Note: the PDK is modified. The flow below ran on ASAP7 with modified .lib files, in which the cells' delays, pin capacitances and power were randomly rescaled. The results are therefore not those of the original ASAP7. The other PDK files (.lef, .gds, wire RC) are unchanged.

$ cat src/rtl/tmp_code_acc.sv
//------------------------------------------------------------------------------
// Module      : tmp_code_acc
// Description : Temperature-code accumulator. Counts source/sink toggle
//               events over a fixed event window; the number of source
//               events in a completed window is the raw temperature code.
//               Codes go out over a valid/ready handshake with a sticky
//               overrun flag for results dropped while the output was full.
// Revision    : 1.0 - initial release
//------------------------------------------------------------------------------
// Build option:
//   TMP_CODE_AVG4_EN - when defined, the offered code is the truncated mean of
//                      the last four window results. The first three windows
//                      after reset or abort only fill the history.
//------------------------------------------------------------------------------
// Ports:
//   clk        in   1       system clock (posedge)
//   reset      in   1       asynchronous active-high reset
//   enable     in   1       level; 0 aborts the window and returns to IDLE
//   preChrg    in   1       1 aborts the window and returns to IDLE
//   src_n      in   1       source decision; each toggle is one source event
//   snk        in   1       sink decision; each toggle is one sink event
//   code       out  CODE_W  source count of the last accepted window
//   code_valid out  1       code holds an unconsumed result
//   code_ready in   1       consumer takes code when valid & ready
//   overrun    out  1       sticky: a result was dropped (output full)
//   busy       out  1       high while counting a window
//------------------------------------------------------------------------------
`timescale 1ns/1ps
`default_nettype none

module tmp_code_acc #(
  parameter int WINDOW_LEN = 256,
  parameter int CODE_W     = 9
) (
  input  logic              clk,
  input  logic              reset,
  input  logic              enable,
  input  logic              preChrg,
  input  logic              src_n,
  input  logic              snk,
  output logic [CODE_W-1:0] code,
  output logic              code_valid,
  input  logic              code_ready,
  output logic              overrun,
  output logic              busy
);

  // One extra bit so the total can hold the WINDOW_LEN+1 overshoot.
  localparam int              CNT_W = CODE_W + 1;
  localparam logic [CNT_W-1:0] c_WIN = CNT_W'(WINDOW_LEN);

  typedef enum logic [1:0] {
    S_IDLE  = 2'd0,
    S_COUNT = 2'd1,
    S_DONE  = 2'd2
  } state_t;

  state_t              r_state;
  state_t              w_state_nxt;

  logic                r_src_q;
  logic                r_snk_q;
  logic [CNT_W-1:0]    r_src_cnt;
  logic [CNT_W-1:0]    r_tot_cnt;
  logic [CODE_W-1:0]   r_snap;
  logic [CODE_W-1:0]   r_code;
  logic                r_code_valid;
  logic                r_overrun;

  logic                w_ev_src;
  logic                w_ev_snk;
  logic                w_abort;
  logic                w_close;
  logic                w_fire;
  logic [CNT_W-1:0]    w_src_add;
  logic [CNT_W-1:0]    w_tot_add;
  logic [CNT_W-1:0]    w_src_sat;
  logic [CODE_W-1:0]   w_result;
  logic                w_offer;

  assign w_ev_src = src_n ^ r_src_q;
  assign w_ev_snk = snk ^ r_snk_q;
  assign w_abort  = !enable || preChrg;

  assign w_src_add = r_src_cnt + CNT_W'(w_ev_src);
  assign w_tot_add = r_tot_cnt + CNT_W'(w_ev_src) + CNT_W'(w_ev_snk);
  assign w_src_sat = (w_src_add > c_WIN) ? c_WIN : w_src_add;

  // A completed window is only delivered if the DONE cycle is not aborted.
  assign w_fire = (r_state == S_DONE) && !w_abort;

  //--------------------------------------------------------------------------
  // FSM state register
  //--------------------------------------------------------------------------
  always_ff @(posedge clk or posedge reset) begin
    if (reset) begin
      r_state <= S_IDLE;
    end else begin
      r_state <= w_state_nxt;
    end
  end

  //--------------------------------------------------------------------------
  // FSM next state
  //--------------------------------------------------------------------------
  always_comb begin
    w_state_nxt = r_state;
    w_close     = 1'b0;
    case (r_state)
      S_IDLE: begin
        if (!w_abort) begin
          w_state_nxt = S_COUNT;
        end
      end
      S_COUNT: begin
        if (w_abort) begin
          w_state_nxt = S_IDLE;
        end else if (w_tot_add >= c_WIN) begin
          w_state_nxt = S_DONE;
          w_close     = 1'b1;
        end
      end
      S_DONE: begin
        w_state_nxt = w_abort ? S_IDLE : S_COUNT;
      end
      default: begin
        w_state_nxt = S_IDLE;
      end
    endcase
  end

  //--------------------------------------------------------------------------
  // Edge detectors, event counters and window snapshot.
  // Counters only advance in COUNT; every other state (and the closing
  // cycle itself) leaves them cleared for the next window.
  //--------------------------------------------------------------------------
  always_ff @(posedge clk or posedge reset) begin
    if (reset) begin
      r_src_q   <= 1'b0;
      r_snk_q   <= 1'b0;
      r_src_cnt <= '0;
      r_tot_cnt <= '0;
      r_snap    <= '0;
    end else begin
      r_src_q <= src_n;
      r_snk_q <= snk;
      if ((r_state == S_COUNT) && !w_abort && !w_close) begin
        r_src_cnt <= w_src_add;
        r_tot_cnt <= w_tot_add;
      end else begin
        r_src_cnt <= '0;
        r_tot_cnt <= '0;
      end
      if (w_close) begin
        r_snap <= CODE_W'(w_src_sat);
      end
    end
  end

  //--------------------------------------------------------------------------
  // Result selection
  //--------------------------------------------------------------------------
`ifdef TMP_CODE_AVG4_EN
  localparam int SUM_W = CODE_W + 2;

  logic [CODE_W-1:0] r_hist0;
  logic [CODE_W-1:0] r_hist1;
  logic [CODE_W-1:0] r_hist2;
  logic [1:0]        r_hist_cnt;
  logic [SUM_W-1:0]  w_sum;

  always_comb begin
    w_sum    = SUM_W'(r_snap) + SUM_W'(r_hist0) + SUM_W'(r_hist1) + SUM_W'(r_hist2);
    w_result = CODE_W'(w_sum >> 2);
    // Three earlier results must be in history before a mean is offered.
    w_offer  = w_fire && (r_hist_cnt == 2'd3);
  end

  // Every completed window enters history, even when its mean is dropped.
  always_ff @(posedge clk or posedge reset) begin
    if (reset) begin
      r_hist0    <= '0;
      r_hist1    <= '0;
      r_hist2    <= '0;
      r_hist_cnt <= 2'd0;
    end else if (w_abort) begin
      r_hist0    <= '0;
      r_hist1    <= '0;
      r_hist2    <= '0;
      r_hist_cnt <= 2'd0;
    end else if (w_fire) begin
      r_hist2 <= r_hist1;
      r_hist1 <= r_hist0;
      r_hist0 <= r_snap;
      if (r_hist_cnt != 2'd3) begin
        r_hist_cnt <= r_hist_cnt + 2'd1;
      end
    end
  end
`else
  assign w_result = r_snap;
  assign w_offer  = w_fire;
`endif

  //--------------------------------------------------------------------------
  // Output holding register and handshake.
  // A load in the DONE cycle takes priority over the consume, so a result
  // accepted in the same cycle keeps code_valid high with the new code.
  //--------------------------------------------------------------------------
  always_ff @(posedge clk or posedge reset) begin
    if (reset) begin
      r_code       <= '0;
      r_code_valid <= 1'b0;
      r_overrun    <= 1'b0;
    end else begin
      if (w_offer && (!r_code_valid || code_ready)) begin
        r_code       <= w_result;
        r_code_valid <= 1'b1;
      end else begin
        if (w_offer) begin
          r_overrun <= 1'b1;
        end
        if (r_code_valid && code_ready) begin
          r_code_valid <= 1'b0;
        end
      end
    end
  end

  assign code       = r_code;
  assign code_valid = r_code_valid;
  assign overrun    = r_overrun;
  assign busy       = (r_state == S_COUNT);

endmodule

`default_nettype wire
$ cat config.mk
export PLATFORM = asap7
export DESIGN_NAME = tmp_code_acc
export DESIGN_NICKNAME = d
export VERILOG_FILES = /design/src/rtl/tmp_code_acc.sv
export SDC_FILE = /design/constraint.sdc
export NUM_CORES = 1
export LEC_CHECK = 0
export BC_NLDM_LIB_FILES = /design/modified/asap7sc7p5t_AO_RVT_FF_nldm_211120.lib /design/modified/asap7sc7p5t_INVBUF_RVT_FF_nldm_220122.lib /design/modified/asap7sc7p5t_OA_RVT_FF_nldm_211120.lib /design/modified/asap7sc7p5t_SIMPLE_RVT_FF_nldm_211120.lib /design/modified/asap7sc7p5t_SEQ_RVT_FF_nldm_220123.lib
export BUFFER_PORTS_ARGS = -buffer_cell BUFx2_ASAP7_75t_R
export CORE_MARGIN = 2.5
export CORE_UTILIZATION = 35
export CORNER = BC
export CTS_BUF_LIST = BUFx2_ASAP7_75t_R BUFx4_ASAP7_75t_R BUFx8_ASAP7_75t_R
export DETAILED_ROUTE_END_ITERATION = 10
export GPL_ROUTABILITY_DRIVEN = 0
export PLACE_DENSITY_LB_ADDON = 0.2
export SLEW_MARGIN = 40
export SYNTH_ARGS = -nofsm -noshare
export SYNTH_HDL_FRONTEND = slang
export SYNTH_SLANG_ARGS = --single-unit
$ cat constraint.sdc
# times in ps, capacitances in fF
create_clock -name clk -period 253 [get_ports clk]
set_clock_uncertainty 5 [all_clocks]
set_input_delay 12.65 -clock clk [delete_from_list [all_inputs] [get_ports clk]]
set_output_delay 12.65 -clock clk [all_outputs]
set_load 0.5 [all_outputs]
$ cat asap7_excerpts/config.mk
# Some lines of asap7/config.mk
# The design's config.mk overrides what is set with ?=.
export DONT_USE_CELLS          = *x1p*_ASAP7* *xp*_ASAP7*
export DONT_USE_CELLS          += SDF* ICG*
export MIN_ROUTING_LAYER       ?= M2
export MIN_CLK_ROUTING_LAYER   ?= M4
export MAX_ROUTING_LAYER       ?= M7
$ cat asap7_excerpts/tech.lef
# Some lines of asap7/lef/asap7_tech_1x_201209.lef
LAYER M2
  TYPE ROUTING ;
  DIRECTION HORIZONTAL ;
  WIDTH 0.018 ;
  PITCH 0.045 0.036 ;
END M2
LAYER M3
  TYPE ROUTING ;
  DIRECTION VERTICAL ;
  PITCH 0.036 ;
  WIDTH 0.018 ;
END M3
LAYER M4
  TYPE ROUTING ;
  DIRECTION HORIZONTAL ;
  PITCH 0.048 ;
  WIDTH 0.024 ;
END M4
LAYER M5
  TYPE ROUTING ;
  DIRECTION VERTICAL ;
  PITCH 0.048 ;
  WIDTH 0.024 ;
END M5
LAYER M6
  TYPE ROUTING ;
  DIRECTION HORIZONTAL ;
  PITCH 0.064 ;
  WIDTH 0.032 ;
END M6
LAYER M7
  TYPE ROUTING ;
  DIRECTION VERTICAL ;
  PITCH 0.064 ;
  WIDTH 0.032 ;
  TYPE ROUTING ;
  DIRECTION VERTICAL ;
END M7
# Some lines of asap7/lef/asap7sc7p5t_28_R_1x_220121a.lef
SITE asap7sc7p5t
  CLASS CORE ;
  SIZE 0.054 BY 0.270 ;
END asap7sc7p5t
$ cat asap7_excerpts/setRC.tcl
# Some lines of asap7/setRC.tcl
# Resistance in kohm and capacitance in fF, per um of wire. Final timing uses extracted values instead.
set_layer_rc -layer M2 -resistance 4.62311E-02 -capacitance 1.84542E-01
set_layer_rc -layer M3 -resistance 3.63251E-02 -capacitance 1.53955E-01
set_layer_rc -layer M4 -resistance 2.03083E-02 -capacitance 1.89434E-01
set_layer_rc -layer M5 -resistance 1.93005E-02 -capacitance 1.71593E-01
set_layer_rc -layer M6 -resistance 1.18619E-02 -capacitance 1.76146E-01
set_layer_rc -layer M7 -resistance 1.25311E-02 -capacitance 1.47030E-01
set_wire_rc -signal -resistance 3.23151E-02 -capacitance 1.73323E-01
set_wire_rc -clock -resistance 5.13971E-02 -capacitance 1.44549E-01
$ cat asap7_excerpts/modified/cells.lib
/* modified .lib: these are not the original PDK's values */
/* Excerpt of the modified library that the flow read. It holds, for a selection of cell families,
   the type with the most total area after synthesis (run 1). Some cells of the worst setup path
   after layout (run 1) are included. Delay tables are given for some arcs of that path, cut to the
   rows and columns near its slews and loads. Of an arc's conditions, only those that set its delay
   on the path are kept. The other tables are samples, cut to their first index points. All files
   have the units and conditions of the first. Other cells, attributes and tables are omitted. */
/* /design/modified/asap7sc7p5t_AO_RVT_FF_nldm_211120.lib (modified) */
library (asap7sc7p5t_AO_RVT_FF_nldm_211120) {
  delay_model : table_lookup;
  capacitive_load_unit (1,ff);
  leakage_power_unit : "1pW";
  time_unit : "1ps";
  voltage_unit : "1V";
  input_threshold_pct_fall : 50;
  input_threshold_pct_rise : 50;
  nom_voltage : 0.77;
  output_threshold_pct_fall : 50;
  output_threshold_pct_rise : 50;
  slew_lower_threshold_pct_fall : 10;
  slew_lower_threshold_pct_rise : 10;
  slew_upper_threshold_pct_fall : 90;
  slew_upper_threshold_pct_rise : 90;
  lu_table_template (delay_template_7x7_x1) {
    variable_1 : input_net_transition;
    variable_2 : total_output_net_capacitance;
  }
  power_lut_template (power_template_7x7_x1) {
    variable_1 : input_transition_time;
    variable_2 : total_output_net_capacitance;
  }
  cell (AO31x2_ASAP7_75t_R) {
    area : 0.23328;
    leakage_power () {
      value : 317.482;
    }
    pin (Y) {
      direction : output;
      function : "(A1 * A2 * A3) + (B)";
      timing () {
        related_pin : "A1";
        timing_sense : positive_unate;
        timing_type : combinational;
        cell_rise (delay_template_7x7_x1) {
          index_1 ("5, 10");
          index_2 ("1.44, 2.88");
          values ( \
            "11.3697, 13.2588", \
            "12.4034, 14.2929" \
          );
        }
      }
      internal_power () {
        related_pin : "B";
        when : "(!A1 * !A2 * !A3)";
        rise_power (power_template_7x7_x1) {
          index_1 ("5, 10, 20");
          index_2 ("1.44, 2.88");
          values ( \
            "0.161676, 0.171538", \
            "0.150826, 0.159096", \
            "0.142905, 0.147894" \
          );
        }
      }
    }
    pin (A1) {
      direction : input;
      capacitance : 0.976922;
    }
    pin (A2) {
      direction : input;
      capacitance : 0.914559;
    }
    pin (A3) {
      direction : input;
      capacitance : 0.906604;
    }
    pin (B) {
      direction : input;
      capacitance : 0.786817;
    }
  }
}
/* /design/modified/asap7sc7p5t_INVBUF_RVT_FF_nldm_220122.lib (modified) */
library (asap7sc7p5t_INVBUF_RVT_FF_nldm_211120) {
  lu_table_template (delay_template_7x7_x1) {
    variable_1 : input_net_transition;
    variable_2 : total_output_net_capacitance;
  }
  cell (BUFx2_ASAP7_75t_R) {
    area : 0.0729;
    leakage_power () {
      value : 123.51;
    }
    pin (Y) {
      direction : output;
      function : "A";
      timing () {
        related_pin : "A";
        timing_sense : positive_unate;
        timing_type : combinational;
        cell_rise (delay_template_7x7_x1) {
          index_1 ("5, 10, 20");
          index_2 ("1.44, 2.88, 5.76");
          values ( \
            "12.833, 15.1458, 19.2469", \
            "14.375, 16.6819, 20.7855", \
            "17.1077, 19.4002, 23.4934" \
          );
        }
      }
    }
    pin (A) {
      direction : input;
      capacitance : 0.461634;
    }
  }
  cell (INVx1_ASAP7_75t_R) {
    area : 0.04374;
    leakage_power () {
      value : 72.0818;
    }
    pin (Y) {
      direction : output;
      function : "!A";
      timing () {
        related_pin : "A";
        timing_sense : negative_unate;
        timing_type : combinational;
        cell_rise (delay_template_7x7_x1) {
          index_1 ("20, 40");
          index_2 ("0.72, 1.44, 2.88");
          values ( \
            "8.51261, 11.3235, 15.7528", \
            "11.3509, 15.0785, 21.0119" \
          );
        }
      }
    }
    pin (A) {
      direction : input;
      capacitance : 0.615344;
    }
  }
}
/* /design/modified/asap7sc7p5t_OA_RVT_FF_nldm_211120.lib (modified) */
library (asap7sc7p5t_OA_RVT_FF_nldm_211120) {
  lu_table_template (delay_template_7x7_x1) {
    variable_1 : input_net_transition;
    variable_2 : total_output_net_capacitance;
  }
  cell (OA21x2_ASAP7_75t_R) {
    area : 0.10206;
    leakage_power () {
      value : 153.911;
    }
    pin (Y) {
      direction : output;
      function : "(A1 * B) + (A2 * B)";
    }
    pin (A1) {
      direction : input;
      capacitance : 0.445217;
    }
    pin (A2) {
      direction : input;
      capacitance : 0.466913;
    }
    pin (B) {
      direction : input;
      capacitance : 0.458151;
    }
  }
  cell (OAI22x1_ASAP7_75t_R) {
    area : 0.1458;
    pin (Y) {
      direction : output;
      function : "(!A1 * !A2) + (!B1 * !B2)";
      timing () {
        related_pin : "B2";
        timing_sense : negative_unate;
        timing_type : combinational;
        when : "(A1 * A2 * !B1)";
        cell_rise (delay_template_7x7_x1) {
          index_1 ("10, 20");
          index_2 ("0.72, 1.44");
          values ( \
            "7.29185, 8.59354", \
            "9.23413, 10.7516" \
          );
        }
      }
    }
    pin (A1) {
      direction : input;
      capacitance : 0.862301;
    }
    pin (A2) {
      direction : input;
      capacitance : 0.961337;
    }
    pin (B1) {
      direction : input;
      capacitance : 0.795161;
    }
    pin (B2) {
      direction : input;
      capacitance : 0.899467;
    }
  }
}
/* /design/modified/asap7sc7p5t_SIMPLE_RVT_FF_nldm_211120.lib (modified) */
library (asap7sc7p5t_SIMPLE_RVT_FF_nldm_250407) {
  lu_table_template (delay_template_7x7) {
    variable_1 : input_net_transition;
    variable_2 : total_output_net_capacitance;
  }
  power_lut_template (power_template_7x7) {
    variable_1 : input_transition_time;
    variable_2 : total_output_net_capacitance;
  }
  cell (AND3x1_ASAP7_75t_R) {
    area : 0.08748;
    cell_leakage_power : 139.927;
    leakage_power () {
      value : 139.927;
    }
    pin (Y) {
      direction : output;
      function : "(A * B * C)";
      timing () {
        related_pin : "A";
        timing_sense : positive_unate;
        timing_type : combinational;
        cell_rise (delay_template_7x7) {
          index_1 ("5, 10, 20");
          index_2 ("0.72, 1.44, 2.88");
          values ( \
            "14.431, 16.7764, 20.7813", \
            "15.5814, 17.9138, 21.9125", \
            "17.8619, 20.2065, 24.2178" \
          );
        }
      }
    }
    pin (A) {
      direction : input;
      capacitance : 0.679455;
    }
    pin (B) {
      direction : input;
      capacitance : 0.636945;
    }
    pin (C) {
      direction : input;
      capacitance : 0.671234;
    }
  }
  cell (FAx1_ASAP7_75t_R) {
    area : 0.20412;
    cell_leakage_power : 347.578;
    leakage_power () {
      value : 347.578;
    }
    pin (CON) {
      direction : output;
      function : "(!A * !B) + (!A * !CI) + (!B * !CI)";
      timing () {
        related_pin : "CI";
        timing_sense : negative_unate;
        timing_type : combinational;
        when : "(A * !B)";
        cell_fall (delay_template_7x7) {
          index_1 ("5, 10, 20");
          index_2 ("2.88, 5.76, 11.52");
          values ( \
            "14.7843, 23.4843, 40.8016", \
            "15.8952, 24.6134, 41.9438", \
            "18.1298, 26.8771, 44.2393" \
          );
        }
      }
    }
    pin (SN) {
      direction : output;
      function : "(A * B * !CI) + (A * !B * CI) + (!A * B * CI) + (!A * !B * !CI)";
    }
    pin (A) {
      direction : input;
      capacitance : 1.67549;
    }
    pin (B) {
      direction : input;
      capacitance : 1.83842;
    }
    pin (CI) {
      direction : input;
      capacitance : 1.35406;
    }
  }
  cell (NAND2x1_ASAP7_75t_R) {
    area : 0.08748;
    cell_leakage_power : 112.455;
    leakage_power () {
      value : 112.455;
    }
    pin (Y) {
      direction : output;
      function : "(!A) + (!B)";
      timing () {
        related_pin : "A";
        timing_sense : negative_unate;
        timing_type : combinational;
        cell_rise (delay_template_7x7) {
          index_1 ("5, 10, 20");
          index_2 ("0.72, 1.44, 2.88");
          values ( \
            "5.73866, 7.22033, 10.1005", \
            "6.95155, 8.44207, 11.3418", \
            "9.09778, 10.8713, 13.8854" \
          );
        }
      }
      internal_power () {
        related_pin : "B";
        rise_power (power_template_7x7) {
          index_1 ("5, 10, 20");
          index_2 ("0.72, 1.44");
          values ( \
            "0.347049, 0.379437", \
            "0.316529, 0.344629", \
            "0.30574, 0.32255" \
          );
        }
      }
    }
    pin (A) {
      direction : input;
      capacitance : 0.971082;
    }
    pin (B) {
      direction : input;
      capacitance : 0.972495;
    }
  }
  cell (NOR3x1_ASAP7_75t_R) {
    area : 0.16038;
    cell_leakage_power : 64.4873;
    leakage_power () {
      value : 64.4873;
    }
    pin (Y) {
      direction : output;
      function : "(!A * !B * !C)";
      timing () {
        related_pin : "A";
        timing_sense : negative_unate;
        timing_type : combinational;
        cell_rise (delay_template_7x7) {
          index_1 ("5, 10");
          index_2 ("0.72, 1.44");
          values ( \
            "4.06044, 5.30973", \
            "4.88511, 6.15114" \
          );
        }
      }
    }
    pin (A) {
      direction : input;
      capacitance : 1.11948;
    }
    pin (B) {
      direction : input;
      capacitance : 1.08926;
    }
    pin (C) {
      direction : input;
      capacitance : 1.05862;
    }
  }
  cell (OR4x1_ASAP7_75t_R) {
    area : 0.10206;
    cell_leakage_power : 83.9968;
    leakage_power () {
      value : 83.9968;
    }
    pin (Y) {
      direction : output;
      function : "(A) + (B) + (C) + (D)";
      timing () {
        related_pin : "D";
        timing_sense : positive_unate;
        timing_type : combinational;
        cell_fall (delay_template_7x7) {
          index_1 ("20, 40");
          index_2 ("2.88, 5.76");
          values ( \
            "42.4367, 51.9269", \
            "45.4434, 55.0146" \
          );
        }
      }
    }
    pin (A) {
      direction : input;
      capacitance : 0.624084;
    }
    pin (B) {
      direction : input;
      capacitance : 0.582963;
    }
    pin (C) {
      direction : input;
      capacitance : 0.581717;
    }
    pin (D) {
      direction : input;
      capacitance : 0.598921;
    }
  }
  cell (TIEHIx1_ASAP7_75t_R) {
    area : 0.04374;
    cell_leakage_power : 1.20214;
    leakage_power () {
      value : 1.20214;
    }
    pin (H) {
      direction : output;
      function : "1";
    }
  }
  cell (XOR2x2_ASAP7_75t_R) {
    area : 0.16038;
    cell_leakage_power : 206.613;
    leakage_power () {
      value : 206.613;
    }
    pin (Y) {
      direction : output;
      function : "(A * !B) + (!A * B)";
      timing () {
        related_pin : "A";
        timing_sense : positive_unate;
        timing_type : combinational;
        when : "!B";
        cell_fall (delay_template_7x7) {
          index_1 ("10, 20");
          index_2 ("5.76, 11.52");
          values ( \
            "18.4247, 23.4359", \
            "20.5801, 25.5878" \
          );
        }
      }
    }
    pin (A) {
      direction : input;
      capacitance : 0.776744;
    }
    pin (B) {
      direction : input;
      capacitance : 0.843757;
    }
  }
}
/* /design/modified/asap7sc7p5t_SEQ_RVT_FF_nldm_220123.lib (modified) */
library (asap7sc7p5t_SEQ_RVT_FF_nldm_220123) {
  lu_table_template (delay_template_7x7) {
    variable_1 : input_net_transition;
    variable_2 : total_output_net_capacitance;
  }
  power_lut_template (passive_power_template_7x1) {
    variable_1 : input_transition_time;
  }
  cell (DFFASRHQNx1_ASAP7_75t_R) {
    area : 0.37908;
    leakage_power () {
      value : 423.29;
    }
    pin (QN) {
      direction : output;
      function : "IQN";
      timing () {
        related_pin : "CLK";
        timing_sense : non_unate;
        timing_type : rising_edge;
        cell_fall (delay_template_7x7) {
          index_1 ("20, 40");
          index_2 ("0.72, 1.44");
          values ( \
            "29.8255, 32.6849", \
            "32.855, 35.7121" \
          );
        }
      }
    }
    pin (CLK) {
      direction : input;
      capacitance : 0.352206;
      internal_power () {
        when : "(!D * !RESETN * !SETN * !QN)";
        rise_power (passive_power_template_7x1) {
          index_1 ("5, 10, 20");
          values ( \
            "0.357915, 0.352736, 0.34772" \
          );
        }
      }
    }
    pin (D) {
      direction : input;
      capacitance : 0.4364;
    }
    pin (RESETN) {
      direction : input;
      capacitance : 0.562036;
    }
    pin (SETN) {
      direction : input;
      capacitance : 0.815122;
    }
    ff (IQN,IQNN) {
      clear : "!SETN";
      clocked_on : "CLK";
      next_state : "!D";
      preset : "!RESETN";
    }
  }
}
# results with the modified .lib
## Yosys cells after proc, flatten, opt, wreduce, memory -nomap -nowiden

Index checks and enable logic that the tools add are counted.

- Word-level logic and storage cells: 49
- RAM bits: 0
- Memories: 0
- Latch bits: 0
- Bits in read-only memories: 0
- Flip-flop bits (word level): 44
- Bits of input ports: 7
- Output and inout bits: 12

- Multiply operators: 0
- Bitwise logic cells: 3
- Divide/modulo/power cells: 0
- Add/subtract/negate cells: 3
- Reductions and logical operators: 15
- Equality and inequality tests: 4
- Order comparisons: 2
- Multiplexer cells: 13
- Shift-type cells: 0

Operator list:

| kind | count |
|---|---|
| $add 10x1->10 | 3 |
| $mux 10 | 2 |
| $ge 10x9->1 const B | 1 |
| $gt 10x9->1 const B | 1 |
| $mux 9 | 1 |
| $mux 1 | 6 |
| $mux 2 | 3 |
| $pmux 2 s3 | 1 |
| $logic_and 1x1->1 | 5 |
| $logic_not 1->1 | 4 |
| $reduce_and 2->1 | 2 |
| $ne 3x1->1 const B | 1 |
| $eq 2x1->1 const B | 1 |
| $eq 2x2->1 const B | 1 |
| $logic_not 2->1 | 1 |
| $logic_or 1x1->1 | 2 |
| $ne 2x2->1 const B | 1 |
| $reduce_bool 2->1 | 1 |
| $xor 1x1->1 | 2 |
| $not 1->1 | 1 |

## Longest topological paths before layout

Gate-level depths: netlist (run 1).

- Depth after elaboration: 10
- Mapped depth: 9
- Mapped depth without buffers: 8

## Worst setup path after synthesis (run 1)

OpenSTA, ideal clock, no wires.

- Path type: flip-flop to flip-flop
- From: register r_src_q
- To: register r_snap[3]
- Required time: 237.0 ps
- Cell stages (with the launch flop): 9
- Path buffers: 1
- Setup slack: 27.5 ps
- Period minus slack after synthesis: 225.5 ps
- Setup time: 11.0 ps
- Data arrival time: 209.5 ps
- Path through: DFFASRHQNx1 XOR2x2 BUFx2 INVx1 FAx1 OR4x1 OR2x2 OR4x1 OAI22x1

- Longest elaborated chain between the ends: 7
- Elaborated cells on any way between the ends: 10
- Classes of those cells: 3 x add/sub; 2 x order compare; 4 x mux; 1 x bitwise

Ends and longest elaborated chain:

| item | RTL line | RTL |
|---|---|---|
| start: declaration | 61 | `logic r_src_q;` |
| start signal: assignment | 145 | `r_src_q <= src_n;` |
| $xor 1x1->1 (*) | 81 | `assign w_ev_src = src_n ^ r_src_q;` |
| $add 10x1->10 (2 in a row) | 86 | `assign w_tot_add = r_tot_cnt + CNT_W'(w_ev_src) + CNT_W'(w_ev_snk);` |
| $ge 10x9->1 | 118 | `end else if (w_tot_add >= c_WIN) begin` |
| $mux 1 | 118 |  |
| $mux 1 | 116 | `if (w_abort) begin` |
| $mux 1 | 109 | `case (r_state)` |
| end signal: assignment | 155 | `r_snap <= CODE_W'(w_src_sat);` |
| end: declaration | 65 | `logic [CODE_W-1:0] r_snap;` |

Mark *: on every way between the ends. The rest lies on a longest branch, timed or not.
A chain may end at the register's enable or synchronous reset.

## Final worst setup path (run 1)

Same ends and word-level chain as after synthesis.

## The excerpt's cells in the synthesized netlist (run 1)

Instances and area:

| library cell | count | total area (sq um) |
|---|---|---|
| DFFASRHQNx1 | 42 | 15.921 |
| NAND2x1 | 16 | 1.400 |
| AO31x2 | 5 | 1.166 |
| AND3x1 | 12 | 1.050 |
| INVx1 | 24 | 1.050 |
| XOR2x2 | 6 | 0.962 |
| OA21x2 | 9 | 0.919 |
| OR4x1 | 8 | 0.816 |
| BUFx2 | 6 | 0.437 |
| NOR3x1 | 2 | 0.321 |
| FAx1 | 1 | 0.204 |
| OAI22x1 | 1 | 0.146 |
| TIEHIx1 | 1 | 0.044 |
| other types (19) | 53 | 5.992 |
| total | 186 | 30.428 |

## Cell delays on the worst setup path of the routed design (run 1)

Extracted parasitics: loads include the wires, and delays are computed at the effective capacitance, not at the whole load.

- Path type: flip-flop to flip-flop
- Clock arrival at the launching flip-flop: 36.5 ps

Arc by arc:

| library cell | pins | transitions | wire delay to the input (ps) | input slew (ps) | fanout | load (fF) | cell delay (ps) | output arrival (ps) |
|---|---|---|---|---|---|---|---|---|
| DFFASRHQNx1 | CLK to QN | rise to fall | 0.0 | 22.6 | 1 | 0.84 | 30.7 | 67.2 |
| XOR2x2 | A to Y | fall to fall | 0.1 | 10.9 | 11 | 9.64 | 21.4 | 88.7 |
| INVx1 | A to Y | fall to rise | 1.4 | 21.2 | 1 | 1.42 | 11.4 | 101.4 |
| FAx1 | CI to CON | rise to fall | 0.1 | 13.8 | 4 | 3.06 | 17.2 | 118.7 |
| OR4x1 | D to Y | fall to fall | 0.3 | 27.9 | 6 | 4.74 | 49.5 | 168.5 |
| OR2x2 | A to Y | fall to fall | 0.4 | 37.6 | 7 | 5.27 | 34.7 | 203.6 |
| OR4x1 | B to Y | fall to fall | 0.3 | 22.3 | 1 | 1.11 | 34.5 | 238.5 |
| OAI22x1 | B2 to Y | fall to rise | 0.1 | 14.4 | 1 | 0.52 | 7.8 | 246.3 |

- Data arrival time: 246.4 ps
- Required time: 274.6 ps
- Setup slack: 28.2 ps

# results with the modified .lib
==> run_results.csv, run 1 <==
group,metric,value,unit
status,status,"completed",
clocking,cts_tree,"done",
worst_setup_path,critPathMaxFanout,11,
clocking,cts_setup_buffers,0,
floorplanning,dieArea,205,um^2
synth,synth_seq_cells,42,
layout,area.growth.synth_to_final,19.6,%
global_route,grtUsageTotal,2.88,%
timing,hold_viol_final,0,
global_route,grt_pass1_vias,1610,
worst_setup_path,crit_path_start_kind,"register",
drt,route.vias.total,1823,
layout,drive_above_1_share,31.3,%
timing,period_share,88.8,%
drt,finalWirelength,486,um
floorplanning,core,82.3,um^2
timing,tns,0,ps
drt,drtIter0Drc,16,
placed_design,port_buffers,18,
worst_setup_path,reg2reg_to,"r_snap[3]",
clocking,post_cts_resized,0,
clocking,cts_buffers,5,
timing,period_needed,225,ps
drt,ant_nets,0,
timing,fmax,4450,MHz
synth,postSynthCellCount,186,
worst_setup_path,cp_data_required_time,275,ps
timing,relSlewSlack,67.6,%
synth,netlist_area,30.4,um^2
power_and_ir_drop,ir_drop,0.00176,V
power_and_ir_drop,total_power,0.290,mW
worst_setup_path,reg2regPathDepth,7,
worst_hold_path,hp-class,"primary input to register",
layout,nets,266,
worst_hold_path,holdPathStages,4,
worst_setup_path,cp.arrival,246,ps
clocking,cts_num_sinks,42,
timing,worst_pin_slew,104,ps
global_route,grt_max_degree,43,
floorplanning,initial_core_util,37.0,%
placed_design,dp_hpwl,364,um
layout,mostFrequentLayoutCells,"DFFASRHQNx1, TIEHIx1, BUFx2",
timing,setup_viol,0,
floorplanning,die_y,14.3,um
drt,wl_m3,211,um
synth,ys_warn_count,1,
timing,finalMaxSlewViolations,0,
drt,wire_per_inst,1.50,um
drt,m2_length,237,um
drt,wl_m4,25,um
power_and_ir_drop,p_leak,29.8,nW
layout,diodes,0,
worst_hold_path,min_from,"code_ready",
drt,vias_per_cell,5.61,
job,drv_cap,0,
drt,first_pass_iters,3,
clocking,insertion_delay,37,ps
floorplanning,ios,19,
synth,syn_area_per_cell,0.164,um^2
synth,async_flop_share,100,%
clocking,cts_root_buffer,"BUFx2",
drt,remaining_drc_errors,0,
floorplanning,dieWidth,14.3,um
floorplanning,rows,33,
clocking,clock_path_buffers,2,
worst_setup_path,reg2reg_from,"r_src_q",
clocking,path_clk_slew,23,ps
synth,synth_cell_types,32,
worst_hold_path,min_to,"overrun",
timing,grt_setup_unrepaired,"false",
power_and_ir_drop,p_per_area,7980,nW/um^2
global_route,grt_pass1_wl,782,um
clocking,cts_hold_buf,12,
worst_setup_path,critPathKind,"register to register",
synth,synth_ff_type,"DFFASRHQNx1",
clocking,htreeDepth,2,
worst_setup_path,endpoint_kind,"register",
worst_setup_path,r2r_slack,28,ps
synth,seq_area_frac_synth,52.3,%
global_route,grt_overflow,0,
[final cells by class]
cell class                      count  area, um^2
Clock buffer                        6       0.437
Clock inverter                      2       0.131
Fill cell                         436        45.9
Inverter                           24        1.06
Multi-Input combinational cell    112        12.8
Sequential cell                    42        15.9
Tap cell                           66        1.92
Tie cell                           42        1.84
Timing Repair Buffer               31        2.26
[where the power goes]
part,internal (mW),switching (mW)
Sequential,0.161,0.00110
Clock,0.0345,0.0641
Combinational,0.0112,0.0183
[through the flow]
stage | setup slack (ps) | utilization [%] | instance area [um^2] | cells | hold WS, ps
2_1_floorplan | 27.5 | - | 32.2 | 227 | 0.371
3_3_place_gp | 34.9 | 42.4 | 34.9 | 304 | 12.4
3_5_place_dp | 31.7 | 42.4 | 34.9 | 304 | 12.6
4_1_cts | 28.3 | 44.1 | 36.3 | 324 | 2.49
5_1_grt | 21.2 | 44.2 | 36.4 | 325 | 2.20
6_report | 28.2 | 44.2 | 36.4 | 325 | 3.28
[state kept, by name, indices dropped and copies added (netlist names)]
signal,flops
r_src_cnt,10
code,9
r_snap,9
r_tot_cnt,8
r_state,2
code_valid,1
overrun,1
r_snk_q,1
r_src_q,1
[cell usage after synthesis, drive strengths merged, types with 3 or more instances]
master / count / area (um^2)
BUF: 7 / 0.583
NOR2: 3 / 0.262
AND2: 6 / 0.525
AND4: 4 / 0.423
NAND2: 16 / 1.40
INV: 24 / 1.05
AND3: 12 / 1.05
OR4: 9 / 0.933
OA21: 9 / 0.919
XOR2: 6 / 0.962
OAI21: 7 / 0.816
AOI21: 6 / 0.700
OR2: 7 / 0.612
AO22: 3 / 0.394
AO31: 5 / 1.17
OR3: 4 / 0.394
DFFASRHQN: 42 / 15.9
[kinds of logic (layout without fill, tap and decap cells)]
logic type      count (synthesis)  after routing  synth area share [%]
flops                          42             42                  52.3
simple gates                   65             65                  20.2
compound gates                 38             38                  17.1
other cells                     1             42                 0.144
buf+inv                        31             63                  5.37
fa+ha+maj                       1              1                 0.671
xor+xnor                        8              8                  4.22
[critical path, cell delays in order, from the launching register on]
cell	delay (ps)
DFFASRHQNx1	31
XOR2x2	21
INVx1	11
FAx1	17
OR4x1	50
OR2x2	35
OR4x1	35
OAI22x1	8
[worst max-delay path by stage]
stage,startpoint,to,slack [ps],cells after the start
3_3_place_gp,r_src_q,r_snap[3],35,7
3_5_place_dp,r_src_q,r_snap[3],32,7
4_1_cts,r_src_q,r_snap[3],28,7
6_report,r_src_q,r_snap[3],28,7
2_1_floorplan,r_src_q,r_snap[3],28,8
5_1_grt,r_src_q,r_snap[3],21,7
[metal layers]
layer	share of wire [%]	up-vias	global-route usage (%)
M3	43	42	4.88
M7	0	-	0
M5	2.7	0	0.984
M6	0	0	0
M1	-	730	-
M4	5.1	12	1.29
M2	49	1039	7.00
Power figures use the tool's default switching activity.
==> run 2: changes to the inputs <==
--- a/config.mk
+++ b/config.mk
@@ -7,13 +7,13 @@
 export LEC_CHECK = 0
 export BC_NLDM_LIB_FILES = /design/modified/asap7sc7p5t_AO_RVT_FF_nldm_211120.lib /design/modified/asap7sc7p5t_INVBUF_RVT_FF_nldm_220122.lib /design/modified/asap7sc7p5t_OA_RVT_FF_nldm_211120.lib /design/modified/asap7sc7p5t_SIMPLE_RVT_FF_nldm_211120.lib /design/modified/asap7sc7p5t_SEQ_RVT_FF_nldm_220123.lib
 export BUFFER_PORTS_ARGS = -buffer_cell BUFx2_ASAP7_75t_R
-export CORE_MARGIN = 2.5
 export CORE_UTILIZATION = 35
 export CORNER = BC
 export CTS_BUF_LIST = BUFx2_ASAP7_75t_R BUFx4_ASAP7_75t_R BUFx8_ASAP7_75t_R
 export DETAILED_ROUTE_END_ITERATION = 10
 export GPL_ROUTABILITY_DRIVEN = 0
 export PLACE_DENSITY_LB_ADDON = 0.2
+export RECOVER_POWER = 25
 export SLEW_MARGIN = 40
 export SYNTH_ARGS = -nofsm -noshare
 export SYNTH_HDL_FRONTEND = slang
# results with the modified .lib
==> run 2 against run 1 <==
Net effect:
- count of clock-buffer cells in the layout decreased by 1
- sequential power barely moved
- first-iteration DRC count grew to 4.2 times the previous value
- hold slack better by 0.38 ps
- register-to-register slack barely moved
- die area down 38%
- cell area increased by 0.16%
- critical path depth unchanged
- non-clock buffer count stayed put
- largest cell class unchanged
- highest routed layer unchanged
==> run_results.csv, run 2 (synthesis gave the netlist of run 1 again) <==
group,metric,value,unit
clocking,path_clk_slew,24,ps
layout,drive_above_1_share,30.9,%
timing,finalMaxSlewViolations,0,
floorplanning,initial_core_util,35.7,%
timing,relSlewSlack,62.9,%
floorplanning,ios,19,
worst_setup_path,crit_chain,"XOR2x2, INVx1, FAx1, OR4x1, OR2x2, OR4x1, OAI22x1",
worst_setup_path,crit_top_cell,"OR4x1",
placed_design,dp_hpwl,352,um
floorplanning,dieWidth,11.3,um
clocking,post_cts_resized,0,
worst_setup_path,critPathSlowestCell,"OR4x1",
timing,setup_viol,0,
drt,first_pass_iters,4,
clocking,cts_num_sinks,42,
placed_design,dpl.cell_count,307,
drt,remaining_drc_errors,0,
layout,largest_reg_flops,10,
global_route,grtUsageTotal,4.96,%
clocking,cts_setup_buffers,0,
drt,route.vias.total,1821,
global_route,grtUsagem3,9.18,%
floorplanning,dieArea,128,um^2
global_route,grtUsagem4,1.90,%
timing,hold_viol_final,0,
clocking,cts_tree,"done",
worst_setup_path,cp_data_required_time,274,ps
drt,finalWirelength,464,um
layout,final_cells,327,
clocking,cts_buffers,5,
floorplanning,core,85.3,um^2
power_and_ir_drop,p_leak,29.8,nW
clocking,clock_path_buffers,2,
timing,fmax,4420,MHz
layout,regMostFlops,"r_src_cnt",
worst_setup_path,critPathMaxFanout,11,
timing,tns,0,ps
layout,diodes,0,
worst_setup_path,endpoint_kind,"register",
clocking,htreeDepth,2,
layout,nets,266,
global_route,grt_pass1_wl,804,um
worst_setup_path,slowest_delay,50,ps
worst_setup_path,cp.arrival,247,ps
job,drv_cap,0,
floorplanning,die_y,11.3,um
clocking,insertion_delay,37,ps
worst_setup_path,reg2regPathDepth,7,
global_route,grt_max_degree,27,
global_route,grt_use_m2,11.6,%
power_and_ir_drop,ir_drop,0.00247,V
clocking,cts_root_buffer,"BUFx2",
floorplanning,rows,34,
global_route,grt_pass1_vias,1751,
power_and_ir_drop,p_per_area,7970,nW/um^2
timing,worst_pin_slew,119,ps
layout,mostFrequentLayoutCells,"DFFASRHQNx1, TIEHIx1, BUFx2",
placed_design,port_buffers,18,
worst_setup_path,critPathKind,"register to register",
timing,grt_setup_unrepaired,"false",
drt,ant_nets,0,
timing,period_needed,226,ps
worst_hold_path,hp-class,"primary input to async pin",
global_route,grt_busiest_layer,"M2",
layout,area.growth.synth_to_final,19.8,%
worst_setup_path,crit_path_start_kind,"register",
drt,drtIter0Drc,67,
layout,n_fill_cell,451,
timing,period_share,89.4,%
drt,wire_per_inst,1.42,um
global_route,grt_overflow,0,
status,status,"completed",
drt,vias_per_cell,5.57,
## run 2: cell count changes in the layout (fill, tap and decap cells not counted), sizes merged
cell,before,now
BUF,37,36
INV,26,27
## run 2: stage by stage
step                      hold slack (ps)  power, mW  area [um^2]  setup slack [ps]  util, %
after floorplan                     0.371      0.190         32.2              27.5        -
after global placement               12.5      0.194         35.0              34.8     41.1
after detailed placement             12.5      0.194         35.0              31.6     41.1
after CTS                            3.53      0.294         36.5              27.0     42.8
after global routing                 1.91      0.305         36.5              20.3     42.8
final                                3.65      0.291         36.5              26.8     42.8
## run 2: critical path, delay by kind of cell, from the launching register on
family	cells	cell delay, ps
buffers and inverters	1	11
adder cells (fa/ha/maj)	1	18
XOR/XNOR	1	21
AND/OR/NAND/NOR	3	119
flip-flops	1	31
AO/OA/AOI/OAI	1	8
## run 2: final timing paths
| check | endpoint | slack, ps | startpoint |
|---|---|---|---|
| setup / recovery | r_snap[3] | 27 | r_src_q |
| hold / removal | code[5] | 4 | reset |
| setup reg to reg | r_snap[3] | 27 | r_src_q |
| hold reg to reg | overrun | 20 | overrun |
| max in group asynchronous | r_src_cnt[9] | 184 | reset |
| min in group clk | overrun | 4 | code_ready |
## run 2: layer usage
| metal | vias to the layer above | wire length (um) |
|---|---|---|
| M7 | - | 0 |
| M6 | 0 | 0 |
| M5 | 0 | 14 |
| M4 | 9 | 33 |
| M3 | 56 | 212 |
| M2 | 1026 | 203 |
| M1 | 730 | - |
## run 2: what timing repair did
action / in CTS / in global routing
setup endpoints to repair: 0 / 0
hold buffers: 12 / 0
hold endpoints to repair: 6 / 0
## run 2: power breakdown
part	switching, mW	internal [mW]
Sequential	0.00106	0.161
Clock	0.0669	0.0316
Combinational	0.0184	0.0113
## run 2: final cells by class
cell class | count | area (um^2) | share of cell area (%)
clock inverter | 3 | 0.204 | 0.560
clock buffer | 5 | 0.365 | 1.00
tie | 42 | 1.84 | 5.04
inverter | 24 | 1.05 | 2.88
tap | 68 | 1.98 | 5.44
sequential | 42 | 15.9 | 43.7
multi-input combinational | 112 | 12.8 | 35.2
timing repair buffer | 31 | 2.27 | 6.24
==> run 3: changes to the inputs <==
--- a/config.mk
+++ b/config.mk
@@ -7,6 +7,8 @@
 export LEC_CHECK = 0
 export BC_NLDM_LIB_FILES = /design/modified/asap7sc7p5t_AO_RVT_FF_nldm_211120.lib /design/modified/asap7sc7p5t_INVBUF_RVT_FF_nldm_220122.lib /design/modified/asap7sc7p5t_OA_RVT_FF_nldm_211120.lib /design/modified/asap7sc7p5t_SIMPLE_RVT_FF_nldm_211120.lib /design/modified/asap7sc7p5t_SEQ_RVT_FF_nldm_220123.lib
 export BUFFER_PORTS_ARGS = -buffer_cell BUFx2_ASAP7_75t_R
+export CELL_PAD_IN_SITES_DETAIL_PLACEMENT = 0
+export CELL_PAD_IN_SITES_GLOBAL_PLACEMENT = 2
 export CORE_UTILIZATION = 35
 export CORNER = BC
 export CTS_BUF_LIST = BUFx2_ASAP7_75t_R BUFx4_ASAP7_75t_R BUFx8_ASAP7_75t_R
==> constraint.sdc (replaced) <==
# times in ps, capacitances in fF
create_clock -name clk -period 253 [get_ports clk]
set_clock_uncertainty 5 [all_clocks]
set_input_delay 25.3 -clock clk [delete_from_list [all_inputs] [get_ports clk]]
set_output_delay 25.3 -clock clk [all_outputs]
set_load 0.5 [all_outputs]
# results with the modified .lib
==> run 3 against run 2 <==
Net effect:
- sequential power barely moved
- count of clock-buffer cells in the layout did not move
- wire length increased by 2.6%
- largest cell class unchanged
- sequential share of layout area is 0.42 points higher
- highest routed layer unchanged
- hold slack better by 1.1 ps
- via count up 0.66%
- final cell count down 1.5%
- cell area is 0.96% lower
==> run_results.csv, run 3 (synthesis gave the netlist of run 1 again) <==
group,metric,value,unit
drt,first_pass_iters,2,
global_route,grt_pass1_vias,1755,
clocking,cts_root_buffer,"BUFx2",
power_and_ir_drop,total_power,0.283,mW
placed_design,dp_hpwl,361,um
placed_design,dpl.cell_count,310,
drt,ant_nets,0,
worst_setup_path,reg2reg_to,"r_snap[3]",
timing,grt_setup_unrepaired,"false",
layout,final_cells,322,
drt,finalWirelength,476,um
timing,period_share,83.3,%
timing,setup_viol,0,
layout,multi_input_area,12.8,um^2
clocking,path_clk_slew,23,ps
job,drv_cap,0,
floorplanning,dieArea,128,um^2
placed_design,port_buffers,18,
status,status,"completed",
drt,remaining_drc_errors,0,
worst_setup_path,crit_path_start_kind,"register",
timing,tns,0,ps
floorplanning,rows,34,
floorplanning,ios,19,
global_route,grtUsageTotal,5.07,%
worst_setup_path,critPathKind,"register to register",
clocking,cts_tree,"done",
clocking,insertion_delay,37,ps
layout,area.growth.synth_to_final,18.7,%
floorplanning,core,85.3,um^2
power_and_ir_drop,p_per_area,7840,nW/um^2
timing,finalMaxSlewViolations,0,
worst_setup_path,critPathMaxFanout,7,
layout,largest_reg_flops,10,
floorplanning,initial_core_util,35.7,%
power_and_ir_drop,p_leak,29.6,nW
timing,relSlewSlack,71.2,%
clocking,cts_setup_buffers,0,
worst_setup_path,reg2reg_from,"r_src_q",
worst_hold_path,holdPathStages,3,
timing,period_needed,211,ps
power_and_ir_drop,ir_drop,0.00184,V
layout,nets,262,
worst_setup_path,r2r_slack,42,ps
timing,fmax,4740,MHz
worst_setup_path,cp.arrival,232,ps
worst_setup_path,cp_data_required_time,274,ps
drt,route.vias.total,1833,
layout,regMostFlops,"r_src_cnt",
layout,regArea,15.9,um^2
floorplanning,die_y,11.3,um
global_route,grt_pass1_wl,816,um
worst_hold_path,hp-class,"primary input to register",
global_route,grt_overflow,0,
layout,drive_above_1_share,29.5,%
timing,worst_pin_slew,92.2,ps
worst_hold_path,min_from,"code_ready",
worst_setup_path,reg2regPathDepth,7,
global_route,grt_max_degree,23,
timing,fin_hold_ws,4.76,ps
layout,mostFrequentLayoutCells,"DFFASRHQNx1, TIEHIx1, BUFx2",
layout,n_fill_cell,458,
timing,hold_viol_final,0,
worst_hold_path,min_to,"code_valid",
clocking,htreeDepth,2,
layout,post-route-util,42.4,%
layout,diodes,0,
clocking,cts_buffers,5,
drt,wire_per_inst,1.48,um
clocking,cts_num_sinks,42,
floorplanning,dieWidth,11.3,um
worst_setup_path,endpoint_kind,"register",
clocking,clock_path_buffers,2,
drt,vias_per_cell,5.69,
drt,drtIter0Drc,69,
run 3: stage by stage:
stage          area, um^2  setup slack [ps]
4_1_cts              36.1              40.9
5_1_grt              36.1              34.0
6_report             36.1              42.2
2_1_floorplan        32.2              27.5
3_5_place_dp         35.3              34.7
3_3_place_gp         35.3              36.8
run 3: cell type report:
class                           count  area share (%)
Tie cell                           42            5.09
Clock inverter                      2           0.323
Sequential cell                    42            44.1
Inverter                           24            2.91
Timing Repair Buffer               27            5.57
Multi-Input combinational cell    112            35.5
Clock buffer                        5            1.01
Tap cell                           68            5.49
run 3: power breakdown:
part	internal (mW)	switching [mW]	total (mW)
registers	0.161	0.00109	0.162
clock network	0.0288	0.0634	0.0922
logic	0.0106	0.0181	0.0287
run 3: how the worst max path moves through the flow:
stage / from / endpoint / slack, ps / cells past startpoint
global route: r_src_q / r_snap[3] / 34 / 7
global placement: src_n / r_snap[3] / 37 / 8
CTS: r_src_q / r_snap[3] / 41 / 7
finish: r_src_q / r_snap[3] / 42 / 7
detailed placement: src_n / r_snap[3] / 35 / 8
floorplan: r_src_q / r_snap[3] / 28 / 8
run 3: worst max-delay path, stage by stage, from the launching register on:
cell and delay [ps]:
DFFASRHQNx1 31, XOR2x2 14, INVx1 7, FAx1 17, OR4x1 49, OR2x2 35, OR4x1 34, OAI22x1 7
run 3: per-layer routing:
metal,vias up,wire [um],track usage [%]
M5,0,12,1.67
M1,721,-,-
M3,55,227,9.79
M2,1045,204,11.6
M4,12,32,1.83
M6,0,0,0
M7,-,0,0
run 3: repair_timing:
| item | CTS | global route |
|---|---|---|
| endpoints found under the setup margin | 0 | 0 |
| resized for setup | 0 | 0 |
| hold endpoints to repair | 3 | 0 |
| hold buffers | 5 | 0 |
